===== src/rtl/logic_unit_if.sv =====
// Operand/result bus of the pipelined logic unit.
//   in_valid/in_ready   : operand handshake (transfer when both high)
//   in_a/in_b/in_op     : operands and op code (0 AND .. 7 PASS)
//   out_valid/out_ready : result handshake (transfer when both high)
//   out_y/out_op        : result and the op code that produced it
//   out_zero/out_parity : result == 0, XOR-reduction of result
// master = operand issuer / result consumer, slave = the logic unit.
interface logic_unit_if #(
  parameter int WIDTH = 8
);
  logic             in_valid;
  logic             in_ready;
  logic [WIDTH-1:0] in_a;
  logic [WIDTH-1:0] in_b;
  logic [2:0]       in_op;
  logic             out_valid;
  logic             out_ready;
  logic [WIDTH-1:0] out_y;
  logic [2:0]       out_op;
  logic             out_zero;
  logic             out_parity;

  modport master (
    output in_valid, in_a, in_b, in_op, out_ready,
    input  in_ready, out_valid, out_y, out_op, out_zero, out_parity
  );

  modport slave (
    input  in_valid, in_a, in_b, in_op, out_ready,
    output in_ready, out_valid, out_y, out_op, out_zero, out_parity
  );
endinterface


===== src/rtl/logic_unit_pipe.sv =====
// Pipelined bitwise logic unit (AND, OR, NOT, NAND, NOR, XOR, XNOR, PASS).
// The result and its zero/parity flags are computed once from the operands and
// carried through STAGES register stages under valid/ready flow control.
// Outputs come straight from the last stage registers.
//   clk      : clock, all state on the rising edge
//   rst      : asynchronous active-high reset, clears every stage and the counter
//   bus      : logic_unit_if slave (operand side in_*, result side out_*)
//   op_count : number of output handshakes since reset, wraps at 2^CNT_W
module logic_unit_pipe #(
  parameter int WIDTH  = 8,
  parameter int STAGES = 2,
  parameter int CNT_W  = 16
) (
  input  logic             clk,
  input  logic             rst,
  logic_unit_if.slave      bus,
  output logic [CNT_W-1:0] op_count
);

  if (STAGES < 1 || STAGES > 4 || WIDTH < 1) begin : g_bad_params
    $error("logic_unit_pipe: STAGES must be 1..4 and WIDTH >= 1");
  end

  typedef enum logic [2:0] {
    OP_AND  = 3'd0,
    OP_OR   = 3'd1,
    OP_NOT  = 3'd2,
    OP_NAND = 3'd3,
    OP_NOR  = 3'd4,
    OP_XOR  = 3'd5,
    OP_XNOR = 3'd6,
    OP_PASS = 3'd7
  } op_e;

  typedef struct packed {
    logic [WIDTH-1:0] y;
    logic [2:0]       op;
    logic             zero;
    logic             parity;
  } stage_t;

  stage_t            in_res;
  stage_t            stg_q [STAGES];
  logic [STAGES-1:0] vld_q;
  logic [STAGES-1:0] rdy;

  // Result and flags are formed here only; later stages just move them.
  always_comb begin
    // NOTE: default every combinational output first so no path leaves it unassigned (no latch).
    in_res = '0;
    case (op_e'(bus.in_op))
      OP_AND:  in_res.y = bus.in_a & bus.in_b;
      OP_OR:   in_res.y = bus.in_a | bus.in_b;
      OP_NOT:  in_res.y = ~bus.in_a;
      OP_NAND: in_res.y = ~(bus.in_a & bus.in_b);
      OP_NOR:  in_res.y = ~(bus.in_a | bus.in_b);
      OP_XOR:  in_res.y = bus.in_a ^ bus.in_b;
      OP_XNOR: in_res.y = ~(bus.in_a ^ bus.in_b);
      OP_PASS: in_res.y = bus.in_a;
      default: in_res.y = '0;
    endcase
    in_res.op     = bus.in_op;
    in_res.zero   = ~|in_res.y;
    in_res.parity = ^in_res.y;
  end

  // Stage k may advance when it is empty or some stage below it (or the
  // consumer) can move: the unrolled form of ready_k = ~valid_k | ready_k+1,
  // written per stage so the chain has no self-referencing vector.
  for (genvar k = 0; k < STAGES; k++) begin : g_rdy
    assign rdy[k] = bus.out_ready | ~(&vld_q[STAGES-1:k]);
  end

  always_ff @(posedge clk or posedge rst) begin
    if (rst) begin
      // NOTE: the stage registers are reset too, so out_y/out_op/flags read 0 until the first result.
      vld_q <= '0;
      for (int k = 0; k < STAGES; k++) stg_q[k] <= '0;
    end else begin
      // NOTE: non-blocking updates let every stage sample its upstream's old value on the same edge.
      if (rdy[0]) begin
        vld_q[0] <= bus.in_valid;
        stg_q[0] <= in_res;
      end
      for (int k = 1; k < STAGES; k++) begin
        if (rdy[k]) begin
          vld_q[k] <= vld_q[k-1];
          stg_q[k] <= stg_q[k-1];
        end
      end
    end
  end

  always_ff @(posedge clk or posedge rst) begin
    if (rst) begin
      op_count <= '0;
    end else if (bus.out_valid && bus.out_ready) begin
      op_count <= op_count + 1'b1;
    end
  end

  assign bus.in_ready   = rdy[0];
  assign bus.out_valid  = vld_q[STAGES-1];
  assign bus.out_y      = stg_q[STAGES-1].y;
  assign bus.out_op     = stg_q[STAGES-1].op;
  assign bus.out_zero   = stg_q[STAGES-1].zero;
  assign bus.out_parity = stg_q[STAGES-1].parity;

endmodule

===== src/flat_wrapper.sv =====
// flat-port wrapper written by rule: the top's interface ports become plain ports
module logic_unit_pipe_flat 
#(
  parameter int WIDTH  = 8,
  parameter int STAGES = 2,
  parameter int CNT_W  = 16
)
  (clk, rst, op_count, bus_in_valid, bus_in_a, bus_in_b, bus_in_op, bus_out_ready, bus_in_ready, bus_out_valid, bus_out_y, bus_out_op, bus_out_zero, bus_out_parity);
  logic_unit_if #(.WIDTH(WIDTH)) bus_i ();
  input  logic clk;
  input  logic rst;
  output logic [CNT_W-1:0] op_count;
  input wire logic [$bits(bus_i.in_valid)-1:0] bus_in_valid;
  input wire logic [$bits(bus_i.in_a)-1:0] bus_in_a;
  input wire logic [$bits(bus_i.in_b)-1:0] bus_in_b;
  input wire logic [$bits(bus_i.in_op)-1:0] bus_in_op;
  input wire logic [$bits(bus_i.out_ready)-1:0] bus_out_ready;
  output wire logic [$bits(bus_i.in_ready)-1:0] bus_in_ready;
  output wire logic [$bits(bus_i.out_valid)-1:0] bus_out_valid;
  output wire logic [$bits(bus_i.out_y)-1:0] bus_out_y;
  output wire logic [$bits(bus_i.out_op)-1:0] bus_out_op;
  output wire logic [$bits(bus_i.out_zero)-1:0] bus_out_zero;
  output wire logic [$bits(bus_i.out_parity)-1:0] bus_out_parity;
  assign bus_i.in_valid = bus_in_valid;
  assign bus_i.in_a = bus_in_a;
  assign bus_i.in_b = bus_in_b;
  assign bus_i.in_op = bus_in_op;
  assign bus_i.out_ready = bus_out_ready;
  assign bus_in_ready = bus_i.in_ready;
  assign bus_out_valid = bus_i.out_valid;
  assign bus_out_y = bus_i.out_y;
  assign bus_out_op = bus_i.out_op;
  assign bus_out_zero = bus_i.out_zero;
  assign bus_out_parity = bus_i.out_parity;
  logic_unit_pipe #(.WIDTH(WIDTH), .STAGES(STAGES), .CNT_W(CNT_W)) u_core (.clk(clk), .rst(rst), .bus(bus_i), .op_count(op_count));
endmodule

===== config.mk =====
export PLATFORM = ihp-sg13g2
export DESIGN_NAME = logic_unit_pipe_flat
export DESIGN_NICKNAME = d
export VERILOG_FILES = /design/src/rtl/logic_unit_if.sv /design/src/rtl/logic_unit_pipe.sv /design/src/flat_wrapper.sv
export SDC_FILE = /design/constraint.sdc
export NUM_CORES = 1
export LEC_CHECK = 0
export ABC_AREA = 1
export BUFFER_PORTS_ARGS = -buffer_cell sg13g2_buf_2
export CORE_ASPECT_RATIO = 0.7
export CORE_MARGIN = 30
export CORE_UTILIZATION = 35
export DETAILED_ROUTE_END_ITERATION = 8
export REMOVE_ABC_BUFFERS = 1
export SLEW_MARGIN = 5
export SYNTH_ARGS = -nofsm -noshare
export SYNTH_HDL_FRONTEND = slang
export SYNTH_SLANG_ARGS = --single-unit
export TNS_END_PERCENT = 30

===== constraint.sdc =====
create_clock -name clk -period 1.5 [get_ports clk]
set_input_delay 0.075 -clock clk [delete_from_list [all_inputs] [get_ports clk]]
set_output_delay 0.075 -clock clk [all_outputs]
set_load 0.02 [all_outputs]

==> results of run 1 <==
[metal layers]
layer   global-route usage, %  vias to the layer above
Metal5                      0                        -
Metal4                      0                        0
Metal3                  8.044                       35
Metal2                  10.11                     1263
Metal1                      -                     1603
[repair_timing]
item | 4_1_cts | 5_1_grt
setup buffers | 0 | 5
hold buffers | 0 | 0
endpoints found under the setup margin | 0 | 3
resized for setup | 0 | 0
[final timing paths]
check,start,end,slack [ns],cells after the start
setup / recovery,u_core.op_count[0],u_core.op_count[15],0.14,11
hold / removal,bus_in_valid,u_core.vld_q[0],0.07,2
setup reg to reg,u_core.op_count[0],u_core.op_count[15],0.14,11
hold reg to reg,u_core.vld_q[0],u_core.vld_q[1],0.29,2
max in group asynchronous,rst,u_core.op_count[0],0.78,4
min in group asynchronous,rst,u_core.bus.out_zero,0.19,2
[state kept, by name (all words and copies together), names as in the netlist]
name	count
u_core.vld_q	2
u_core.bus.out_zero	1
u_core.op_count	16
u_core.bus.out_y	8
u_core.stg_q	13
u_core.bus.out_op	3
u_core.bus.out_parity	1
[cells in the final DEF (no fill, tap or decap), drive strengths merged]
cell type and n:
a21oi 15, buf 90, dfrbpq 44, inv 62, mux2 14, nand2 168, nand2b 1, nand3 7
nor2 109, nor2b 2, nor3 10, nor4 1, o21ai 6, xnor2 16, xor2 5
[synthesized netlist by cell type (all sizes together)]
cell type  count  share of area [%]
a21oi         15                2.4
buf           24                4.4
dfrbpq        44                 37
inv           58                5.5
mux2          14                4.4
nand2        168                 22
nand2b         1               0.16
nand3          7                1.1
nor2         109                 14
nor2b          2               0.38
nor3          10                2.2
nor4           1               0.19
o21ai          6               0.94
xnor2         16                4.0
xor2           5                1.3
[area by class of cell]
type | instances | area (µm²)
fill | 1095 | 9731
multi-input combinational | 354 | 3046
sequential | 44 | 2156
timing repair buffer | 81 | 720.3
inverter | 58 | 319.3
clock buffer | 9 | 212.3
clock inverter | 4 | 21.77
[kinds of logic after synthesis]
kind of cell / Yosys count / synth area share [%]
xor gates and xnor gates: 21 / 5.276
muxes: 14 / 4.397
DFF: 44 / 37.31
AOI/OAI and AO/OA: 21 / 3.298
buffers and inverters: 82 / 9.956
and+or+nand+nor: 298 / 39.76
[power groups by stage]
| stage | Clock (mW) | Combinational, mW | Sequential [mW] |
|---|---|---|---|
| 2_1_floorplan | 0 | 0.373 | 2.07 |
| 3_3_place_gp | 0 | 0.755 | 1.98 |
| 3_5_place_dp | 0 | 0.769 | 1.99 |
| 4_1_cts | 0.751 | 0.771 | 1.98 |
| 5_1_grt | 0.790 | 0.833 | 2.00 |
| 6_report | 0.734 | 0.751 | 1.97 |
[metrics by stage]
stage / instances / util, % / power [mW] / hold WS, ns / setup TNS [ns]
final: 550 / 39.96 / 3.458 / 0.07376 / 0
after global routing: 550 / 39.96 / 3.618 / 0.06769 / -0.006132
after CTS: 545 / 39.73 / 3.501 / 0.06340 / 0
after detailed placement: 532 / 38.29 / 2.756 / 0.2454 / 0
after global placement: 532 / 38.29 / 2.739 / 0.2479 / 0
after floorplan: 456 / - / 2.440 / 0.1718 / -1.664
==> results by group, run 1 <==
Finish
  • Final #Nets: 571
  • # diodes: 0
  • Syn-to-layout area delta: 12.09%
  • Share of layout cells above drive strength 1: 16.18%
  • Post-route cell area: 6476 µm²

Setup path
  • CP Class: reg2reg
  • Max FO, Critical Path: 4
  • Setup crit end kind: register
  • Crit-path max cell delay: 0.22 ns
  • Critical Path AT: 1.40 ns
  • Critical path startpoint category: register
  • Worst path buffer plus inverter count: 0
  • Req. time, crit path: 1.54 ns
  • Crit-path leading delay family: simple AND/OR/NAND/NOR gates
  • Critical-path top delay cell: dfrbpq_1
  • Critical Path Most Common Cell: nand2_2
  • Worst-path cell chain: nand2_2, nor2_2, nand2_2, nor2b_2, nand2_2, nor3_2, nand2_2, nor3_2, nand2_2, nor3_2, xnor2_1

Placement
  • DP Wirelength: 10130 µm
  • Port buffer count: 53
  • DP Area: 6205 µm²
  • Placer congestion estimate: 0.4941
  • Place WS: 0.02961 ns

Floorplanning
  • DIE HEIGHT: 167.5 µm
  • Core area: 16210 µm²
  • DIE AREA: 35770 µm²
  • # Taps: 0
  • IO Pins: 54
  • # rows: 28
  • DIE WIDTH: 213.6 µm
  • Initial Util: 35.65%

Power and ir drop
  • Lkg Pwr: 627.6 nW
  • Sw frac: 23.77%
  • Flop pwr share: 57.1%
  • Comb pwr share: 21.7%
  • Switching pwr: 822.1 µW
  • PwrDens: 534.0 nW/µm²
  • Clock share of power: 21.2%
  • Cell Int Power: 2.635 mW
  • Worst vdd ir: 3594 µV

Route
  • DR WL Metal3: 5759 µm
  • First-pass iteration count of the detailed router: 4
  • WL Metal4: 139 µm
  • WL/cell: 22.11 µm
  • # DRC: 0
  • Top sig layer: Metal4
  • 1st-iter DRT viols: 164
  • Post-route ant nets: 0
  • WL Metal2: 6260 µm
  • Total vias in the final route: 2901
  • Vias per cell: 5.275
  • Post-Route WL: 12160 µm

STA
  • Setup-failing EPs final: 0
  • Slew headroom: 84.97%
  • Max-fanout violation count: 0
  • Period utilisation layout: 90.79%
  • Endpoints failing hold: 0
  • Fmax: 734.3 MHz
  • Final Skew: 0.001252 ns
  • Worst slew pin tran: 0.3768 ns
  • Fin crit period: 1.362 ns
  • Setup WS post-layout: 0.1382 ns
  • Slew Limit Fails: 0

GRT
  • First-pass GRT wire length: 18750 µm
  • Vias in the first global route: 2964
  • Initial antenna violation count: 0
  • Largest net degree at the start of global routing: 9
  • GRT overflow: 0
  • GRT Total Usage: 4.494%

Clock tree
  • Clk Latency, worst-skew pair: 0.17 ns
  • CTS sink cnt: 44
  • Clock Tree Root: buf_8
  • Clk pin slew, worst setup/hold paths: 0.03 ns
  • TritonCTS buffer count: 9
  • CTS H-tree depth: 3
  • CTS max path bufs: 2
  • CTS tree: done

Flow run
  • Max Cap Viol: 0

Synth
  • Synthesized area per cell: 12.04 µm²
  • Cell count after synthesis: 480
  • Yosys Warn Count: 1
  • Area of the mapped netlist: 5777 µm²
  • Post-synthesis sequential area ratio: 37.31%
  • Yosys reg bits: 44
  • Unique masters post-synth: 23

Hold path
  • Hold Crit Class: in2reg

Status
  • Outcome: finished, final reports clean
No activity file was read; power rests on OpenSTA's default activity.
==> run 2: changes to the inputs <==
- REMOVE_ABC_BUFFERS: 1 -> not set
- TNS_END_PERCENT: 30 -> not set
==> run 2 against run 1 <==
Net effect: clock skew up 0.0025 ns; sequential share of layout area down 0.73 points; total power up 3.2%; largest cell class unchanged; largest power group unchanged.
==> results by group, run 2 (synthesized netlist as in run 1, its figures left out) <==
Status
  • Outcome: finished, final reports clean

Clock tree
  • Clock Tree Root: buf_8
  • Clk pin slew, worst setup/hold paths: 0.03 ns (about the same)
  • CTS tree: done
  • CTS sink cnt: 44 (unchanged)
  • CTS H-tree depth: 3 (unchanged)
  • CTS max path bufs: 2 (unchanged)
  • Clk Latency, worst-skew pair: 0.17 ns (about the same)
  • TritonCTS buffer count: 9 (unchanged)

Floorplanning
  • # rows: 28 (unchanged)
  • DIE AREA: 35770 µm² (unchanged)
  • DIE WIDTH: 213.6 µm (unchanged)
  • Initial Util: 35.65% (unchanged)
  • Core area: 16210 µm² (unchanged)
  • # Taps: 0 (unchanged)
  • DIE HEIGHT: 167.5 µm (unchanged)
  • IO Pins: 54 (unchanged)

Power and ir drop
  • Cell Int Power: 2.702 mW (+2.5%)
  • PwrDens: 538.0 nW/µm² (+0.73%)
  • Worst vdd ir: 5630 µV (+57%)
  • Flop pwr share: 55.3% (-1.8 points)
  • Sw frac: 24.26% (+0.48 points)
  • Lkg Pwr: 620.8 nW (-1.1%)
  • Comb pwr share: 23.6% (+1.9 points)
  • Switching pwr: 865.3 µW (+5.3%)
  • Clock share of power: 21.1% (about the same)

Finish
  • Post-layout util: 40.92% (+0.96 points)
  • Post-route cell area: 6632 µm² (+2.4%)
  • Commonest cells after routing, fill and taps aside: nand2_1 (159), nor2_1 (103), inv_1 (60)
  • Commonest non-fill, non-tap cell in the layout: nand2_1
  • Largest Register: u_core.op_count
  • Final #Nets: 591 (+3.5%)
  • Fillers: 1069 (-2.4%)
  • Syn-to-layout area delta: 14.79%
  • Share of layout cells above drive strength 1: 16.14% (-0.041 points)
  • # diodes: 0 (unchanged)
  • Fin cells: 570 (+3.6%)
  • Largest register FFs: 16 (unchanged)

Placement
  • Port buffer count: 53 (unchanged)
  • DP Wirelength: 10130 µm (about the same)
  • DP Area: 6220 µm² (+0.23%)
  • Placer congestion estimate: 0.4874 (-1.4%)
  • Inst Count DP: 533 (+0.19%)

Route
  • Post-route ant nets: 0 (unchanged)
  • Post-Route WL: 12300 µm (+1.2%)
  • 1st-iter DRT viols: 158 (-3.7%)
  • First-pass iteration count of the detailed router: 4 (unchanged)
  • Vias per cell: 5.232 (-0.81%)
  • Total vias in the final route: 2982 (+2.8%)
  • # DRC: 0 (unchanged)
  • WL/cell: 21.58 µm (-2.4%)

GRT
  • Initial antenna violation count: 0 (unchanged)
  • First-pass GRT wire length: 18770 µm (+0.12%)
  • GRT overflow: 0 (unchanged)
  • GRT Total Usage: 4.483% (-0.011 points)
  • Largest net degree at the start of global routing: 9 (unchanged)
  • Vias in the first global route: 2926 (-1.3%)

Flow run
  • Max Cap Viol: 0 (unchanged)

STA
  • Endpoints failing hold: 0 (unchanged)
  • Setup-failing EPs final: 0 (unchanged)
  • Fin crit period: 1.377 ns (+0.01524 ns)
  • Final Skew: 0.003768 ns (+0.002516 ns)
  • Period utilisation layout: 91.80% (+1.0 points)
  • Slew headroom: 87.04% (+2.1 points)
  • Worst slew pin tran: 0.3250 ns (-0.05177 ns)
  • Fmax: 726.2 MHz (-1.1%)
  • Max-fanout violation count: 0 (unchanged)
  • Slew Limit Fails: 0 (unchanged)

Setup path
  • Worst path buffer plus inverter count: 0 (unchanged)
  • Critical Path Most Common Cell: nand2_2
  • Critical path startpoint category: register
  • Crit-path leading delay family: simple AND/OR/NAND/NOR gates
  • Setup crit end kind: register
  • Max FO, Critical Path: 4 (unchanged)
  • Worst-path cell chain: nand2_2, nor2_2, nand2_2, nor2b_2, nand2_2, nor3_2, nand2_2, nor3_2, nand2_2, nor3_2, xnor2_1
  • Critical-path top delay cell: dfrbpq_2
  • Reg2Reg Depth: 11 (unchanged)
  • Critical Path AT: 1.42 ns (+0.02 ns)
  • Crit-path max cell delay: 0.20 ns (-0.02 ns)
  • Stages on the worst setup path: 11 (unchanged)
  • Req. time, crit path: 1.54 ns (about the same)
  • CP Class: reg2reg

Hold path
  • WHS Path Cells: 2 (unchanged)
  • Hold Crit Class: in2reg

Synth
  • Synthesized net count: 503
## run 2: timing repair
item | in CTS | in global routing
resized for setup | 0 | 2
setup endpoints to repair | 0 | 3
setup buffers | 0 | 24
hold buffers | 0 | 0
## run 2: cell type report
type	count	area, µm²	share of cell area [%]
multi-input combinational	354	3046	45.94
sequential	44	2159	32.56
timing repair buffer	101	872.7	13.16
inverter	58	319.3	4.815
clock buffer	9	212.3	3.201
clock inverter	4	21.77	0.3283
## run 2: metrics by stage
step / setup TNS [ns] / total power, mW / hold WS, ns / worst slack (ns)
floorplan: 0 / 2.485 / 0.1718 / 0.2007
global placement: 0 / 2.736 / 0.2419 / 0.08042
detailed placement: 0 / 2.752 / 0.2418 / 0.06567
CTS: 0 / 3.507 / 0.05956 / 0.08301
global route: -0.007645 / 3.732 / 0.05765 / -0.007645
finish: 0 / 3.568 / 0.06774 / 0.1230
## run 2: path summary, 6_finish.rpt
kind / startpoint / end / slack (ns)
max in group asynchronous: rst / u_core.stg_q[19] / 0.84
max: u_core.op_count[0] / u_core.op_count[15] / 0.12
max reg2reg: u_core.op_count[0] / u_core.op_count[15] / 0.12
min reg2reg: u_core.vld_q[0] / u_core.vld_q[1] / 0.28
min in group asynchronous: rst / u_core.op_count[9] / 0.25
min: bus_in_valid / u_core.vld_q[0] / 0.07
## run 2: metal layers
| layer | track usage, % | routed length, µm | up-vias |
|---|---|---|---|
| Metal3 | 7.754 | 5677 | 41 |
| Metal5 | 0 | 0 | - |
| Metal4 | 0 | 228 | 0 |
| Metal2 | 10.42 | 6396 | 1295 |
| Metal1 | - | - | 1646 |
## run 2: power groups by stage
stage          Sequential [mW]  Combinational (mW)  Clock, mW
3_3_place_gp              1.98               0.754          0
5_1_grt                   1.99               0.937      0.802
3_5_place_dp              1.99               0.766          0
2_1_floorplan             2.03               0.459          0
4_1_cts                   1.98               0.768      0.764
6_report                  1.97               0.843      0.751
==> run 3: changes to the inputs <==
==> constraint.sdc (replaced) <==
create_clock -name clk -period 1.5 [get_ports clk]
set_input_delay 0.15 -clock clk [delete_from_list [all_inputs] [get_ports clk]]
set_output_delay 0.15 -clock clk [all_outputs]
set_load 0.02 [all_outputs]
==> run 3 against run 2 <==
Net effect: hold slack gained 0.090 ns; routed wire length shrank 4.1%; clock skew shrank 0.0012 ns; combinational power shrank 11%; clock power shrank 2%; critical endpoint unchanged; largest power group unchanged.
==> results by group, run 3 (synthesized netlist as in run 1, its figures left out) <==
Status
  • Outcome: finished, final reports clean

Route
  • First-pass iteration count of the detailed router: 4 (unchanged)
  • Vias per cell: 5.230 (about the same)
  • Total vias in the final route: 2887 (-3.2%)
  • Post-Route WL: 11800 µm (-4.1%)
  • Post-route ant nets: 0 (unchanged)
  • # DRC: 0 (unchanged)
  • WL/cell: 21.38 µm (-0.94%)
  • WL Metal2: 6008 µm (-6.1%)
  • 1st-iter DRT viols: 181 (+15%)
  • WL Metal4: 186 µm (-18%)
  • DR WL Metal3: 5566 µm (-2.0%)

Setup path
  • Reg2Reg Depth: 11 (unchanged)
  • Critical Path AT: 1.40 ns (-0.02 ns)
  • Critical path startpoint category: register
  • Critical-path top delay cell: dfrbpq_1
  • Reg2reg end: u_core.op_count[15]
  • Worst R2R Start: u_core.op_count[0]
  • Worst-path cell chain: nand2_2, nor2_2, nand2_2, nor2b_2, nand2_2, nor3_2, nand2_2, nor3_2, nand2_2, nor3_2, xnor2_1
  • CP Class: reg2reg
  • Req. time, crit path: 1.54 ns (about the same)
  • Setup crit end kind: register
  • Max FO, Critical Path: 4 (unchanged)
  • Crit-path max cell delay: 0.22 ns (+0.02 ns)
  • Critical Path Most Common Cell: nand2_2
  • Reg2reg setup slack: 0.14 ns (+0.02 ns)

Finish
  • Final #Nets: 573 (-3.0%)
  • Largest Register: u_core.op_count
  • # diodes: 0 (unchanged)
  • Post-route cell area: 6505 µm² (-1.9%)
  • Fin cells: 552 (-3.2%)
  • Commonest cells after routing, fill and taps aside: nand2_1 (159), nor2_1 (103), inv_1 (60)
  • Syn-to-layout area delta: 12.59%
  • Commonest non-fill, non-tap cell in the layout: nand2_1
  • Largest register FFs: 16 (unchanged)
  • Post-layout util: 40.14% (-0.78 points)
  • Share of layout cells above drive strength 1: 17.03% (+0.89 points)

STA
  • Final Skew: 0.002584 ns (-0.001185 ns)
  • Fin crit period: 1.360 ns (-0.01702 ns)
  • Period utilisation layout: 90.67% (-1.1 points)
  • Max-fanout violation count: 0 (unchanged)
  • Hold Slack: 0.1575 ns (+0.08973 ns)
  • Worst slew pin tran: 0.4640 ns (+0.1389 ns)
  • Endpoints failing hold: 0 (unchanged)
  • Slew headroom: 81.50% (-5.5 points)
  • Fmax: 735.3 MHz (+1.3%)
  • Slew Limit Fails: 0 (unchanged)
  • Fin Setup TNS: 0 ns (unchanged)
  • Setup-failing EPs final: 0 (unchanged)

Power and ir drop
  • Worst vdd ir: 6642 µV (+18%)
  • Clock share of power: 21.3% (+0.2 points)
  • Switching pwr: 820.1 µW (-5.2%)
  • Sw frac: 23.70% (-0.56 points)
  • Lkg Pwr: 632.7 nW (+1.9%)
  • Comb pwr share: 21.8% (-1.8 points)
  • Cell Int Power: 2.640 mW (-2.3%)
  • Flop pwr share: 56.9% (+1.6 points)
  • PwrDens: 532.0 nW/µm² (-1.1%)

Clock tree
  • Post-CTS Resized: 0 (unchanged)
  • CTS tree: done
  • Hold_buf cts: 0 (unchanged)
  • Clock Tree Root: buf_8
  • TritonCTS buffer count: 9 (unchanged)
  • CTS H-tree depth: 3 (unchanged)
  • CTS sink cnt: 44 (unchanged)
  • Clk Latency, worst-skew pair: 0.17 ns (about the same)
  • Clk pin slew, worst setup/hold paths: 0.03 ns (about the same)
  • CTS max path bufs: 2 (unchanged)

Hold path
  • Hold Path Sink: u_core.vld_q[0]
  • Hold Crit Class: in2reg
  • Hold Crit Start: bus_in_valid
  • WHS Path Cells: 2 (unchanged)

Placement
  • DP Wirelength: 9810 µm (-3.2%)
  • Inst Count DP: 535 (+0.38%)
  • Placer congestion estimate: 0.4975 (+2.1%)
  • DP Area: 6242 µm² (+0.35%)
  • Port buffer count: 53 (unchanged)

Floorplanning
  • DIE AREA: 35770 µm² (unchanged)
  • DIE HEIGHT: 167.5 µm (unchanged)
  • Core area: 16210 µm² (unchanged)
  • IO Pins: 54 (unchanged)
  • # rows: 28 (unchanged)
  • Initial Util: 35.65% (unchanged)
  • DIE WIDTH: 213.6 µm (unchanged)
  • # Taps: 0 (unchanged)

Synth
  • Synthesized net count: 503 (unchanged)

GRT
  • GRT Total Usage: 4.472% (-0.011 points)
  • Vias in the first global route: 2927 (+0.034%)
  • GRT overflow: 0 (unchanged)
  • Initial antenna violation count: 0 (unchanged)
  • Largest net degree at the start of global routing: 9 (unchanged)
  • First-pass GRT wire length: 18740 µm (-0.15%)

Flow run
  • Max Cap Viol: 0 (unchanged)
run 3: layer usage:
metal / vias up / global-route usage (%) / share of wire (%)
Metal2: 1237 / 10.42 / 51
Metal3: 37 / 7.677 / 47
Metal4: 4 / 0.04847 / 1.6
Metal5: - / 0 / 0.33
Metal1: 1609 / - / -
run 3: worst max path at each step:
stage,start,endpoint
after floorplan,u_core.op_count[0],u_core.op_count[15]
after global placement,bus_in_op[2],u_core.stg_q[13]
after detailed placement,bus_in_op[2],u_core.stg_q[13]
after CTS,u_core.op_count[0],u_core.op_count[15]
after global routing,u_core.op_count[0],u_core.op_count[14]
final,u_core.op_count[0],u_core.op_count[15]
run 3: per-stage QoR:
stage                     total power, mW  setup WS (ns)
after global placement              2.746       0.007500
after global routing                3.631       -0.01249
after detailed placement            2.754       0.008335
after floorplan                     2.485         0.2007
final                               3.460         0.1400
after CTS                           3.504         0.1014
run 3: layout make-up:
cell class                      instances  area (µm²)
Sequential cell                        44        2156
Multi-Input combinational cell        354        3046
Clock buffer                            9       212.3
Inverter                               58       319.3
Timing Repair Buffer                   83       749.3
Clock inverter                          4       21.77
Fill cell                            1057        9702
run 3: timing repair:
item,4_1_cts,5_1_grt
hold endpoints to repair,0,0
setup buffers,0,4
endpoints found under the setup margin,0,3
run 3: worst max-delay path: cells and delay by family, from the launching register on:
| kind | cells | cell delay, ns |
|---|---|---|
| xor gates and xnor gates | 1 | 0.11 |
| DFF | 1 | 0.22 |
| and+or+nand+nor | 10 | 0.90 |
run 3: power groups by stage:
stage,registers (mW),logic (mW),clock network [mW]
after CTS,1.97,0.774,0.756
after floorplan,2.03,0.459,0
after global placement,1.98,0.764,0
after global routing,1.99,0.842,0.799
after detailed placement,1.99,0.768,0
final,1.97,0.754,0.737
